--- src/rtl/time_display_scanner.sv ---
`default_nettype none
// ============================================================================
// Module      : time_display_scanner
// Description : Six-digit multiplexed 7-segment scanner for hh:mm:ss.
//               Frame-coherent input snapshot, BCD split, dash on
//               out-of-range fields, optional hours leading blank,
//               per-slot anti-ghost blanking and a tick-driven colon.
// Revision    : 1.0 - initial release
// ============================================================================
module time_display_scanner #(
    parameter int DIV        = 50000,
    parameter int ACTIVE_LOW = 1,
    parameter int LEAD_BLANK = 0
) (
    input  logic       iClk,
    input  logic       iRst,
    input  logic       iEn,
    input  logic       iTick,
    input  logic [5:0] iSec,
    input  logic [5:0] iMin,
    input  logic [4:0] iHour,
    output logic [6:0] oSeg,
    output logic       oDp,
    output logic [5:0] oDig
);

    localparam int              c_DW      = (DIV > 2) ? $clog2(DIV) : 1;
    localparam logic [c_DW-1:0] c_LAST    = c_DW'(DIV - 1);
    // Inactive levels double as XOR masks that apply the output polarity.
    localparam logic [6:0]      c_SEG_OFF = (ACTIVE_LOW != 0) ? 7'h7F : 7'h00;
    localparam logic [5:0]      c_DIG_OFF = (ACTIVE_LOW != 0) ? 6'h3F : 6'h00;
    localparam logic            c_DP_OFF  = (ACTIVE_LOW != 0) ? 1'b1 : 1'b0;
    localparam logic [6:0]      c_DASH    = 7'h40;
    localparam logic [6:0]      c_BLANK   = 7'h00;

    logic [c_DW-1:0] r_div;
    logic [2:0]      r_idx;
    logic [5:0]      r_sec;
    logic [5:0]      r_min;
    logic [4:0]      r_hour;
    logic            r_phase;
    logic [6:0]      r_seg;
    logic            r_dp;
    logic [5:0]      r_dig;

    logic            w_slot_end;
    logic            w_frame_end;
    logic [3:0]      w_sec_t;
    logic [3:0]      w_sec_o;
    logic [3:0]      w_min_t;
    logic [3:0]      w_min_o;
    logic [3:0]      w_hour_t;
    logic [3:0]      w_hour_o;
    logic            w_sec_bad;
    logic            w_min_bad;
    logic            w_hour_bad;
    logic [6:0]      w_glyph;
    logic [5:0]      w_dig_on;
    logic            w_dp_on;

    // Lit-segment pattern (gfedcba, 1 = lit) for a decimal digit.
    function automatic logic [6:0] f_glyph(input logic [3:0] d);
        case (d)
            4'd0:    f_glyph = 7'h3F;
            4'd1:    f_glyph = 7'h06;
            4'd2:    f_glyph = 7'h5B;
            4'd3:    f_glyph = 7'h4F;
            4'd4:    f_glyph = 7'h66;
            4'd5:    f_glyph = 7'h6D;
            4'd6:    f_glyph = 7'h7D;
            4'd7:    f_glyph = 7'h07;
            4'd8:    f_glyph = 7'h7F;
            4'd9:    f_glyph = 7'h6F;
            default: f_glyph = 7'h00;
        endcase
    endfunction

    assign w_slot_end  = (r_div == c_LAST);
    assign w_frame_end = w_slot_end && (r_idx == 3'd5);

    // Slot divider and digit index; index advances on the last cycle of a slot.
    always_ff @(posedge iClk or negedge iRst) begin
        if (!iRst) begin
            r_div <= '0;
            r_idx <= 3'd0;
        end else if (w_slot_end) begin
            r_div <= '0;
            r_idx <= (r_idx == 3'd5) ? 3'd0 : r_idx + 3'd1;
        end else begin
            r_div <= r_div + c_DW'(1);
        end
    end

    // Latch all three fields together at frame end so a frame never tears.
    always_ff @(posedge iClk or negedge iRst) begin
        if (!iRst) begin
            r_sec  <= 6'd0;
            r_min  <= 6'd0;
            r_hour <= 5'd0;
        end else if (w_frame_end) begin
            r_sec  <= iSec;
            r_min  <= iMin;
            r_hour <= iHour;
        end
    end

    // Colon phase flips on every seconds tick, independent of the snapshot.
    always_ff @(posedge iClk or negedge iRst) begin
        if (!iRst) begin
            r_phase <= 1'b1;
        end else if (iTick) begin
            r_phase <= ~r_phase;
        end
    end

    // BCD split and range checks on the snapshot values.
    always_comb begin
        w_sec_t    = 4'(r_sec / 6'd10);
        w_sec_o    = 4'(r_sec % 6'd10);
        w_min_t    = 4'(r_min / 6'd10);
        w_min_o    = 4'(r_min % 6'd10);
        w_hour_t   = 4'(r_hour / 5'd10);
        w_hour_o   = 4'(r_hour % 5'd10);
        w_sec_bad  = (r_sec >= 6'd60);
        w_min_bad  = (r_min >= 6'd60);
        w_hour_bad = (r_hour >= 5'd24);
    end

    // Select the glyph for the current slot.
    always_comb begin
        w_glyph = c_BLANK;
        case (r_idx)
            3'd0: w_glyph = w_sec_bad  ? c_DASH : f_glyph(w_sec_o);
            3'd1: w_glyph = w_sec_bad  ? c_DASH : f_glyph(w_sec_t);
            3'd2: w_glyph = w_min_bad  ? c_DASH : f_glyph(w_min_o);
            3'd3: w_glyph = w_min_bad  ? c_DASH : f_glyph(w_min_t);
            3'd4: w_glyph = w_hour_bad ? c_DASH : f_glyph(w_hour_o);
            3'd5: begin
                if (w_hour_bad) begin
                    w_glyph = c_DASH;
                end else if ((LEAD_BLANK != 0) && (w_hour_t == 4'd0)) begin
                    w_glyph = c_BLANK;
                end else begin
                    w_glyph = f_glyph(w_hour_t);
                end
            end
            default: w_glyph = c_BLANK;
        endcase
    end

    // Digit enable with a dead first cycle per slot, and colon dots.
    always_comb begin
        w_dig_on = (r_div == '0) ? 6'd0 : (6'd1 << r_idx);
        w_dp_on  = r_phase && ((r_idx == 3'd2) || (r_idx == 3'd4));
    end

    // Registered outputs with polarity applied; disable forces inactive.
    always_ff @(posedge iClk or negedge iRst) begin
        if (!iRst) begin
            r_seg <= c_SEG_OFF;
            r_dp  <= c_DP_OFF;
            r_dig <= c_DIG_OFF;
        end else if (iEn) begin
            r_seg <= w_glyph ^ c_SEG_OFF;
            r_dp  <= w_dp_on ^ c_DP_OFF;
            r_dig <= w_dig_on ^ c_DIG_OFF;
        end else begin
            r_seg <= c_SEG_OFF;
            r_dp  <= c_DP_OFF;
            r_dig <= c_DIG_OFF;
        end
    end

    assign oSeg = r_seg;
    assign oDp  = r_dp;
    assign oDig = r_dig;

endmodule
`default_nettype wire

--- config.mk ---
export PLATFORM = ihp-sg13g2
export DESIGN_NAME = time_display_scanner
export DESIGN_NICKNAME = d
export VERILOG_FILES = /design/src/rtl/time_display_scanner.sv
export SDC_FILE = /design/constraint.sdc
export NUM_CORES = 1
export LEC_CHECK = 0
export BUFFER_PORTS_ARGS = -buffer_cell sg13g2_buf_2
export CAP_MARGIN = 15
export CORE_MARGIN = 20
export CORE_UTILIZATION = 60
export DETAILED_ROUTE_END_ITERATION = 12
export GPL_TIMING_DRIVEN = 0
export PLACE_DENSITY = 0.83
export SETUP_SLACK_MARGIN = 0.02
export SLEW_MARGIN = 40
export SYNTH_ARGS = -nofsm -noshare
export SYNTH_HDL_FRONTEND = slang
export SYNTH_SLANG_ARGS = --single-unit
export TNS_END_PERCENT = 50
--- constraint.sdc ---
create_clock -name iClk -period 1.53 [get_ports iClk]
set_input_delay 0.153 -clock iClk [delete_from_list [all_inputs] [get_ports iClk]]
set_output_delay 0.153 -clock iClk [all_outputs]
set_load 0.005 [all_outputs]
--- ihp-sg13g2_excerpts/config.mk ---
# Excerpt of ihp-sg13g2/config.mk
# A value set with ?= is a default, which the design's own settings replace.
export DONT_USE_CELLS += \
sg13g2_lgcp_1 \
sg13g2_sighold \
sg13g2_slgcp_1 \
sg13g2_dfrbp_2
export IO_PLACER_V ?= Metal2
export IO_PLACER_H ?= Metal3
export MIN_ROUTING_LAYER    ?= Metal2
export MAX_ROUTING_LAYER    ?= Metal5
--- ihp-sg13g2_excerpts/tech.lef ---
# Excerpt of ihp-sg13g2/lef/sg13g2_tech.lef
LAYER Metal2
  TYPE ROUTING ;
  DIRECTION VERTICAL ;
  PITCH 0.48 ;
  WIDTH 0.20 ;
END Metal2
LAYER Metal3
  TYPE ROUTING ;
  DIRECTION HORIZONTAL ;
  PITCH 0.42 ;
  WIDTH 0.20 ;
END Metal3
LAYER Metal4
  TYPE ROUTING ;
  DIRECTION VERTICAL ;
  PITCH 0.48 ;
  WIDTH 0.20 ;
END Metal4
LAYER Metal5
  TYPE ROUTING ;
  DIRECTION HORIZONTAL ;
  PITCH 0.42 ;
  WIDTH 0.20 ;
END Metal5
# Excerpt of ihp-sg13g2/lef/sg13g2_stdcell.lef
SITE CoreSite
  CLASS CORE ;
  SIZE 0.48 BY 3.78 ;
END CoreSite
--- ihp-sg13g2_excerpts/setRC.tcl ---
# Excerpt of ihp-sg13g2/setRC.tcl
# kohm/um and pF/um, for estimates until the routed wires are extracted.
set_layer_rc -layer Metal2 -resistance 2.53519E-03 -capacitance 1.69121E-04
set_layer_rc -layer Metal3 -resistance 1.54329E-03 -capacitance 1.82832E-04
set_layer_rc -layer Metal4 -resistance 6.31424E-04 -capacitance 1.66454E-04
set_layer_rc -layer Metal5 -resistance 6.84051E-04 -capacitance 8.57431E-05
set_wire_rc -signal -resistance 2.07259E-03 -capacitance 1.73072E-04
set_wire_rc -clock -resistance 2.48603E-03 -capacitance 1.44812E-04
--- ihp-sg13g2_excerpts/cells.lib ---
/* Parts of the Liberty data used for synthesis and timing (excerpt, values as in the source).
   Cells: for some kinds of gate, the type with the most total area after synthesis. It also covers
   part of the worst setup path after layout. Delay tables are given for some arcs of that path, cut
   to the rows and columns near its slews and loads. Of an arc's conditions, only those that set its
   delay on the path are kept. The other tables are samples, cut to their first index points.
   Everything else is left out. */
/* ihp-sg13g2/lib/sg13g2_stdcell_typ_1p20V_25C.lib */
library (sg13g2_stdcell_typ_1p20V_25C) {
  delay_model : table_lookup;
  capacitive_load_unit (1,pf);
  leakage_power_unit : "1pW";
  time_unit : "1ns";
  voltage_unit : "1V";
  nom_temperature : 25;
  nom_voltage : 1.2;
  operating_conditions (sg13g2_stdcell_typ_1p20V_25C) {
    process : 1;
    temperature : 25;
    voltage : 1.2;
  }
  power_lut_template (POWER_7x7ds1) {
    variable_1 : input_transition_time;
    variable_2 : total_output_net_capacitance;
  }
  lu_table_template (TIMING_DELAY_7x7ds1) {
    variable_1 : input_net_transition;
    variable_2 : total_output_net_capacitance;
  }
  power_lut_template (passive_POWER_7x1ds1) {
    variable_1 : input_transition_time;
  }
  cell (sg13g2_a21oi_1) {
    area : 9.072;
    pin (Y) {
      direction : "output";
      function : "!((A1*A2)+B1)";
      timing () {
        related_pin : "A2";
        timing_sense : negative_unate;
        timing_type : combinational;
        cell_fall (TIMING_DELAY_7x7ds1) {
          index_1 ("0.0186, 0.0966, 0.174");
          index_2 ("0.001, 0.0234, 0.039");
          values ( \
            "0.0437264, 0.138243, 0.202253", \
            "0.0725252, 0.175583, 0.240124", \
            "0.0914559, 0.207923, 0.275062" \
          );
        }
      }
    }
    pin (A1) {
      direction : "input";
      capacitance : 0.00301392;
    }
    pin (A2) {
      direction : "input";
      capacitance : 0.00304949;
    }
    pin (B1) {
      direction : "input";
      capacitance : 0.00287829;
    }
  }
  cell (sg13g2_a22oi_1) {
    area : 10.8486;
    pin (Y) {
      direction : "output";
      function : "!((A1*A2)+(B1*B2))";
      timing () {
        related_pin : "A1";
        timing_sense : negative_unate;
        timing_type : combinational;
        when : "(A2 * B1)";
        cell_fall (TIMING_DELAY_7x7ds1) {
          index_1 ("0.0966, 0.174, 0.3294");
          index_2 ("0.001, 0.0234, 0.039");
          values ( \
            "0.0760862, 0.181709, 0.246306", \
            "0.0964667, 0.219119, 0.286968", \
            "0.125164, 0.278817, 0.357611" \
          );
        }
      }
    }
    pin (A1) {
      direction : "input";
      capacitance : 0.00310361;
    }
    pin (A2) {
      direction : "input";
      capacitance : 0.00309569;
    }
    pin (B1) {
      direction : "input";
      capacitance : 0.00303787;
    }
    pin (B2) {
      direction : "input";
      capacitance : 0.00301539;
    }
  }
  cell (sg13g2_buf_1) {
    area : 7.2576;
    pin (X) {
      direction : "output";
      function : "A";
      timing () {
        related_pin : "A";
        timing_sense : positive_unate;
        timing_type : combinational;
        cell_rise (TIMING_DELAY_7x7ds1) {
          index_1 ("0.0186, 0.0966, 0.174");
          index_2 ("0.001, 0.0234, 0.039");
          values ( \
            "0.0497009, 0.115315, 0.158891", \
            "0.0829743, 0.149228, 0.192875", \
            "0.103788, 0.170779, 0.214343" \
          );
        }
      }
    }
    pin (A) {
      direction : "input";
      capacitance : 0.00226339;
    }
  }
  cell (sg13g2_buf_2) {
    area : 9.072;
    pin (X) {
      direction : "output";
      function : "A";
      timing () {
        related_pin : "A";
        timing_sense : positive_unate;
        timing_type : combinational;
        cell_rise (TIMING_DELAY_7x7ds1) {
          index_1 ("0.0186, 0.0966, 0.174");
          index_2 ("0.001, 0.0468, 0.078");
          values ( \
            "0.0560683, 0.126202, 0.169967", \
            "0.0935084, 0.164723, 0.20844", \
            "0.117733, 0.190429, 0.234213" \
          );
        }
      }
    }
    pin (A) {
      direction : "input";
      capacitance : 0.00261926;
    }
  }
  cell (sg13g2_dfrbpq_1) {
    area : 48.9888;
    cell_leakage_power : 510.516;
    pin (Q) {
      direction : "output";
      function : "IQ";
      timing () {
        related_pin : "CLK";
        timing_sense : non_unate;
        timing_type : rising_edge;
        cell_rise (TIMING_DELAY_7x7ds1) {
          index_1 ("0.0186, 0.0966");
          index_2 ("0.001, 0.0234");
          values ( \
            "0.156312, 0.221556", \
            "0.193883, 0.259702" \
          );
        }
      }
    }
    pin (CLK) {
      direction : "input";
      capacitance : 0.00276968;
      internal_power () {
        rise_power (passive_POWER_7x1ds1) {
          index_1 ("0.0186, 0.0966, 0.174");
          values ( \
            "0.0110468, 0.0106605, 0.0106869" \
          );
        }
      }
    }
    pin (D) {
      direction : "input";
      capacitance : 0.00141962;
    }
    pin (RESET_B) {
      direction : "input";
      capacitance : 0.00508666;
    }
    ff (IQ,IQN) {
      clear : "RESET_B'";
      clocked_on : "CLK";
      next_state : "D";
    }
  }
  cell (sg13g2_mux2_1) {
    area : 18.144;
    cell_leakage_power : 246.339;
    pin (X) {
      direction : "output";
      function : "(!S*A0)+(S*A1)";
    }
    pin (A0) {
      direction : "input";
      capacitance : 0.00278055;
    }
    pin (A1) {
      direction : "input";
      capacitance : 0.00288461;
    }
    pin (S) {
      direction : "input";
      capacitance : 0.00505031;
    }
  }
  cell (sg13g2_nand2_1) {
    area : 7.2576;
    cell_leakage_power : 81.2456;
    pin (Y) {
      direction : "output";
      function : "!(A*B)";
    }
    pin (A) {
      direction : "input";
      capacitance : 0.00288593;
    }
    pin (B) {
      direction : "input";
      capacitance : 0.00297812;
    }
  }
  cell (sg13g2_o21ai_1) {
    area : 9.072;
    cell_leakage_power : 126.64;
    pin (Y) {
      direction : "output";
      function : "!((A1+A2)*B1)";
      timing () {
        related_pin : "A2";
        timing_sense : negative_unate;
        timing_type : combinational;
        cell_rise (TIMING_DELAY_7x7ds1) {
          index_1 ("0.0186, 0.0966");
          index_2 ("0.001, 0.0234, 0.039");
          values ( \
            "0.0584838, 0.216364, 0.323736", \
            "0.0878974, 0.251992, 0.359716" \
          );
        }
      }
      timing () {
        related_pin : "B1";
        timing_sense : negative_unate;
        timing_type : combinational;
        when : "(!A1 * A2)";
        cell_rise (TIMING_DELAY_7x7ds1) {
          index_1 ("0.0186, 0.0966");
          index_2 ("0.001, 0.0234");
          values ( \
            "0.0262113, 0.103863", \
            "0.049992, 0.147256" \
          );
        }
      }
      internal_power () {
        related_pin : "B1";
        rise_power (POWER_7x7ds1) {
          index_1 ("0.0186, 0.0966, 0.174");
          index_2 ("0.001, 0.0234");
          values ( \
            "0.00172614, 0.00224959", \
            "0.00156982, 0.00200902", \
            "0.00172095, 0.00186158" \
          );
        }
      }
    }
    pin (A1) {
      direction : "input";
      capacitance : 0.00337155;
    }
    pin (A2) {
      direction : "input";
      capacitance : 0.0033406;
    }
    pin (B1) {
      direction : "input";
      capacitance : 0.00320963;
    }
  }
}
* Yosys cells after proc, flatten, opt, wreduce, memory -nomap -nowiden
Memory sizes are Yosys's and may differ from the RTL's. Index checks and enable logic that the tools add are counted.
Word-level totals: RAM bits 0, memories 6, bits in registers 51, latch bits 0, memory bits (read-only) 672
Memory list:
- (name not given) | words 16, bits a word 7, read ports 1, clocked after Yosys merged registers in 0, write ports 0, line 63 | case (d)
- (name not given) | words 16, bits a word 7, read ports 1, clocked after Yosys merged registers in 0, write ports 0, line 63
- (name not given) | words 16, bits a word 7, read ports 1, clocked after Yosys merged registers in 0, write ports 0, line 63
- (name not given) | words 16, bits a word 7, read ports 1, clocked after Yosys merged registers in 0, write ports 0, line 63
- (name not given) | words 16, bits a word 7, read ports 1, clocked after Yosys merged registers in 0, write ports 0, line 63
- (name not given) | words 16, bits a word 7, read ports 1, clocked after Yosys merged registers in 0, write ports 0, line 63
Cells by class: multiplexer cells 13, add/sub/neg operators 2, reductions and logical operators 5, $lt $le $gt $ge 3, multiply operators 0, div/mod/pow operators 6, shift-type cells 1, bitwise operators 4, equal/unequal tests 6
Operators by type and width (count):
- 7-bit two-way mux | 7
- 7-bit case mux with 6 select lines | 1
- 16-bit by 1-bit adder with 16-bit output, second input constant | 1
- 16-bit equality test, second input constant | 1
- 16-bit logical NOT | 1
- 16-bit two-way mux | 1
- 6-bit by 4-bit divider with 6-bit output, second input constant | 2
- 6-bit greater-or-equal comparator, second input constant | 2
- 6-bit by 4-bit modulo with 6-bit output, second input constant | 2
- 6-bit two-way mux | 2
- 7-bit NOT | 1
- 3-bit by 2-bit equality test with 1-bit output, second input constant | 2
- 3-bit equality test, second input constant | 2
- 6-bit NOT | 1
- 1-bit by 3-bit << shifter with 6-bit output, first input constant | 1
- 5-bit by 4-bit divider with 5-bit output, second input constant | 1
- 5-bit greater-or-equal comparator, second input constant | 1
- 5-bit by 4-bit modulo with 5-bit output, second input constant | 1
- 3-bit by 1-bit adder with 3-bit output, second input constant | 1
- 3-bit by 1-bit equality test with 1-bit output, second input constant | 1
- 3-bit logical NOT | 1
- 3-bit two-way mux | 1
- 1-bit logical AND | 2
- 1-bit NOT | 2
- other kinds (2) | 2

* Longest topological paths before layout
An unclocked memory read counts as a cell.
depth after elaboration 6, gate-level depth with buffers 9, mapped depth without buffers 6

* Worst setup path after synthesis
OpenSTA, ideal clock, no wires.
path kind register to register, from register r_div[0], to register r_div[15], stages on the path, launching flop included 10, arrival time 1.221 ns, data required time 1.412 ns, library setup time 0.118 ns, slack 0.191 ns, clock period less this slack 1.339 ns, cell sequence dfrbpq_1 -> buf_8 -> and4_1 -> and2_1 -> buf_8 -> and4_1 -> buf_2 -> nand4_1 -> or2_1 -> mux2_1
Between the ends: cells in the longest elaborated chain, start to end 2, elaborated cells on any way between the ends 3
Ends and longest elaborated chain:
- start, declared | line 36 | logic [c_DW-1:0] r_div;
- start signal, assigned | line 90 | r_div <= r_div + c_DW'(1);
- 16-bit by 1-bit adder with 16-bit output or 16-bit equality test (tied branches) | line 90, 78
- 16-bit two-way mux * | line 86 | end else if (w_slot_end) begin
Mark *: on every way between the ends. The rest lies on a longest branch, timed or not. A chain may end at the register's enable or synchronous reset.

* Worst setup path in the final report
from register r_sec[4], to register r_seg[1] (netlist: oSeg[1])
Between the ends: cells in the longest elaborated chain, start to end 6, elaborated cells on any way between the ends 10
Ends and longest elaborated chain:
- start, declared | line 38 | logic [5:0] r_sec;
- start signal, assigned | line 101 | r_sec <= iSec;
- 6-bit by 4-bit divider with 6-bit output or 6-bit by 4-bit modulo with 6-bit output (tied branches) | line 118, 119
- memory read 16 x 7 bit
- 7-bit two-way mux (on tied branches) | line 134, 133
- 7-bit case mux with 6 select lines * | line 132 | case (r_idx)
- 7-bit NOT (no source line) *
- 7-bit two-way mux * | line 163 | end else if (iEn) begin
- end signal, assigned | line 160 | r_seg <= c_SEG_OFF;
- end signal, assigned | line 164 | r_seg <= w_glyph ^ c_SEG_OFF;
- end signal, assigned | line 168 | r_seg <= c_SEG_OFF;
- end, declared | line 42 | logic [6:0] r_seg;
Marked as above.

* The excerpt's cells in the synthesized netlist
Cells by type:
- dfrbpq_1 | count 51, total area 2498.4 µm²
- o21ai_1 | count 47, total area 426.4 µm²
- mux2_1 | count 21, total area 381.0 µm²
- nand2_1 | count 45, total area 326.6 µm²
- buf_1 | count 42, total area 304.8 µm²
- a21oi_1 | count 27, total area 244.9 µm²
- a22oi_1 | count 20, total area 217.0 µm²
- buf_2 | count 11, total area 99.8 µm²
- types not in the excerpt (25) | count 297, total area 3037.3 µm²
- total | count 561, total area 7536.3 µm²

* Worst setup path after layout, arc by arc
Loads are pin plus wire capacitance. Wire resistance can move a delay away from a plain table lookup.
Start of the path: path kind register to register, clock arrival at the launching flip-flop 0.2372 ns
Arc by arc:
- dfrbpq_1 | pins CLK->Q, edges rise->rise, wire delay to the input 0.0000 ns, input slew 0.0603 ns, fanout 1, output load 0.0025 pF, arc delay 0.1807 ns
- buf_1 | pins A->X, edges rise->rise, wire delay to the input 0.0000 ns, input slew 0.0224 ns, fanout 7, output load 0.0322 pF, arc delay 0.1412 ns
- buf_1 | pins A->X, edges rise->rise, wire delay to the input 0.0004 ns, input slew 0.1367 ns, fanout 3, output load 0.0139 pF, arc delay 0.1320 ns
- buf_2 | pins A->X, edges rise->rise, wire delay to the input 0.0001 ns, input slew 0.0667 ns, fanout 8, output load 0.0364 pF, arc delay 0.1337 ns
- buf_1 | pins A->X, edges rise->rise, wire delay to the input 0.0002 ns, input slew 0.0835 ns, fanout 3, output load 0.0152 pF, arc delay 0.1192 ns
- buf_2 | pins A->X, edges rise->rise, wire delay to the input 0.0001 ns, input slew 0.0707 ns, fanout 8, output load 0.0445 pF, arc delay 0.1477 ns
- a22oi_1 | pins A1->Y, edges rise->fall, wire delay to the input 0.0004 ns, input slew 0.0996 ns, fanout 1, output load 0.0048 pF, arc delay 0.0950 ns
- o21ai_1 | pins A2->Y, edges fall->rise, wire delay to the input 0.0000 ns, input slew 0.0657 ns, fanout 1, output load 0.0086 pF, arc delay 0.1311 ns
- a21oi_1 | pins A2->Y, edges rise->fall, wire delay to the input 0.0001 ns, input slew 0.1206 ns, fanout 1, output load 0.0041 pF, arc delay 0.0930 ns
- o21ai_1 | pins B1->Y, edges fall->rise, wire delay to the input 0.0000 ns, input slew 0.0589 ns, fanout 1, output load 0.0089 pF, arc delay 0.0693 ns
- a21oi_1 | pins A2->Y, edges rise->fall, wire delay to the input 0.0002 ns, input slew 0.1221 ns, fanout 1, output load 0.0065 pF, arc delay 0.1051 ns
At the end point: arrival time 1.5868 ns, data required time 1.6336 ns, slack 0.0468 ns

==> reports/qor.yml <==
min_from: "iTick"
grt_first_pass_wirelength_mm: 28.2
clk_latency_ns: 0.24
syn-cell-area_sq_mm: 0.00754
finalCriticalPeriod_ns: 1.48
power_frac_clock_pct: 23.1
dp_cells: 645
fp.dieW_um: 152
nWellTaps: 0
ir_worst_vdd_uv: 7090
holdPathStages: 2
pwr-share-comb_pct: 2.7
critPathRequiredTime_ns: 1.63
grt_max_degree: 9
vias_per_cell: 7.02
final_cell_mix: "78 x buf_1, 64 x buf_2, 49 x dfrbpq_1"
cp_data_arrival_time_ns: 1.59
use_metal2_pct: 26.0
dp_hpwl_mm: 13.4
syn_avg_cell_area_sq_um: 13.4
ys_seq_area_share_pct: 33.2
cp_max_fo: 8
status: "finished clean"
relSlewSlack_pct: 87.0
vias: 4720
drive_above_1_share_pct: 15.5
busiest_layer: "Metal2"
drt_iter0_drc: 573
io_buffers: 33
synth_warnings: 1
ant_nets: 0
grt.total_usage_pct: 10.3
crit_top_cell: "buf_1"
hold_class: "in2reg"
diodes: 0
path_cells: "buf_1 -> buf_1 -> buf_2 -> buf_1 -> buf_2 -> a22oi_1 -> o21ai_1 -> a21oi_1 -> o21ai_1 -> a21oi_1"
finalHoldViolations: 0
antenna_found_initial: 0
path_class: "reg2reg"
final_common_cell: "buf_1"
drc_errors: 0
r2r_start: "r_sec[4]"
fin_setup_tns_ns: 0
instances_no_fill: 672
syn_nets: 582
holdWs_ns: 0.0612
use_metal4_pct: 0.629
p_leak_nw: 255
fin_area_sq_mm: 0.00863
routedWlPerCell_um: 26.5
dpl_cell_area_sq_mm: 0.00821
synth-seq-cells: 51
seqPwrFrac_pct: 74.2
synth_cells: 561
place.gp.congestion: 0.520
yosysUniqueCellTypes: 33
cp_slowest_cell: "dfrbpq_1"
rows: 28
numCtsBuffers: 9
p_total_mw: 2.40
nNetsFinal: 690
grt_overflow_total: 0
cts_tree: "done"
finalMaxSlewViolations: 0
use_metal3_pct: 15.8
intPower_mw: 2.03
timing.fmax_mhz: 674
pin_count: 35
setup_violations: 0
power.switching_uw: 370
clkTransAtPathRegs_ns: 0.06
crit_path_max_incr_delay_ns: 0.18
h-tree-depth: 3
core-area_sq_mm: 0.0118
clock-sinks: 51
endpoint_kind: "register"
crit_start: "r_sec[4]"
startpoint_type: "register"
power_density_mw_per_mm2: 278
drv_fanout: 0
grt_setup_unrepaired: "yes"
clockBufferDepth: 2
firstDrtPassIters: 5
skew_ns: 0.0167
area_growth_pct: 14.5
cts-root-buf: "buf_4"
period_share_pct: 96.9
worst_slew_pin_slew_ns: 0.325
p_sw_share_pct: 15.4
drv_cap: 0
grt_pass1_vias: 4389
reg2regPathDepth: 10
wl_mm: 17.8
start_util_pct: 63.7
die-area_sq_mm: 0.0231
fp.dieH_um: 152
## worst paths after layout
check | end | slack [ns]
min in group asynchronous | r_hour[2] | 0.40
max in group asynchronous | r_idx[2] | 0.81
max reg2reg | oSeg[1] | 0.05
min reg2reg | oDp | 0.28
max | oSeg[1] | 0.05
min | r_phase | 0.06
## metal layers
metal   part of all wire (%)  wire [um]  vias up
Metal4                   9.9       1770       24
Metal1                     -          -     2205
Metal2                    45       8030     2137
Metal5                  0.39         69        -
Metal3                    45       7940      354
## flip-flops by register name, indices dropped and copies added, names as in the netlist
| name | count |
|---|---|
| oDig | 6 |
| r_hour | 5 |
| r_div | 16 |
| r_phase | 1 |
| r_sec | 6 |
| oSeg | 7 |
| oDp | 1 |
| r_min | 6 |
| r_idx | 3 |
## per-stage QoR
stage	utilization [%]	worst slack (ns)
after floorplan	-	0.191
after global placement	66.2	0.0149
after detailed placement	69.3	-0.256
after CTS	71.2	0.0154
after global routing	72.9	-0.00212
final	72.9	0.0468
## Yosys cell counts
| master | number | area share [%] |
|---|---|---|
| mux2_1 | 21 | 5.1 |
| dfrbpq_1 | 51 | 33 |
| buf_1 | 42 | 4.0 |
| and2_1 | 21 | 2.5 |
| and3_1 | 4 | 0.67 |
| xnor2_1 | 14 | 2.7 |
| buf_2 | 11 | 1.3 |
| nor4_1 | 6 | 0.87 |
| and4_1 | 4 | 0.77 |
| mux4_1 | 1 | 0.51 |
| a221oi_1 | 14 | 2.7 |
| nor2_1 | 41 | 3.9 |
| nand3_1 | 25 | 3.0 |
| nor3_2 | 1 | 0.22 |
| or3_1 | 3 | 0.51 |
| nor2b_2 | 1 | 0.17 |
| nand2_1 | 45 | 4.3 |
| a21o_1 | 13 | 2.2 |
| nor3_1 | 26 | 3.1 |
| or4_1 | 3 | 0.58 |
| xor2_1 | 12 | 2.3 |
| a21oi_1 | 27 | 3.3 |
| nand2b_1 | 17 | 2.0 |
| nor2b_1 | 19 | 2.3 |
| a22oi_1 | 20 | 2.9 |
| buf_4 | 1 | 0.19 |
| buf_8 | 5 | 1.6 |
| inv_1 | 30 | 2.2 |
| nor4_2 | 1 | 0.29 |
| or2_1 | 12 | 1.4 |
| nand4_1 | 15 | 2.2 |
| o21ai_1 | 47 | 5.7 |
| nand3b_1 | 8 | 1.3 |
## critical path: cells and delay by family, from the launching register on
kind | cells | cell delay [ns]
buffers and inverters | 5 | 0.67
AO/OA/AOI/OAI | 5 | 0.49
flip-flops | 1 | 0.18
## power by group through the flow
stage	clock, mW	sequential (mW)	combinational, mW
CTS	0.570	1.78	0.0671
global route	0.618	1.78	0.0729
global placement	0	1.81	0.0567
detailed placement	0	1.81	0.0667
finish	0.554	1.78	0.0658
floorplan	0	1.81	0.0148
## kinds of logic after synthesis
logic type,count (synthesis),synth area share [%]
xor+xnor,26,5.01
mux,22,5.56
compound gates,121,16.7
flops,51,33.2
simple gates,252,30.3
buf+inv,89,9.29
## repair_timing
action,in CTS,in global routing
endpoints found under the hold margin,0,0
setup buffers,1,13
pin swaps,2,4
gates cloned,0,0
resized for setup,21,30
endpoints found under the setup margin,19,18
hold buffers,0,0
## layout make-up
cell class	count	area (sq um)
Buffer	58	546
Timing Repair Buffer	98	858
Fill cell	538	3210
Clock inverter	5	27.2
Inverter	30	163
Sequential cell	51	2500
Multi-Input combinational cell	421	4400
Clock buffer	9	131
Power figures use the tool's default switching activity.
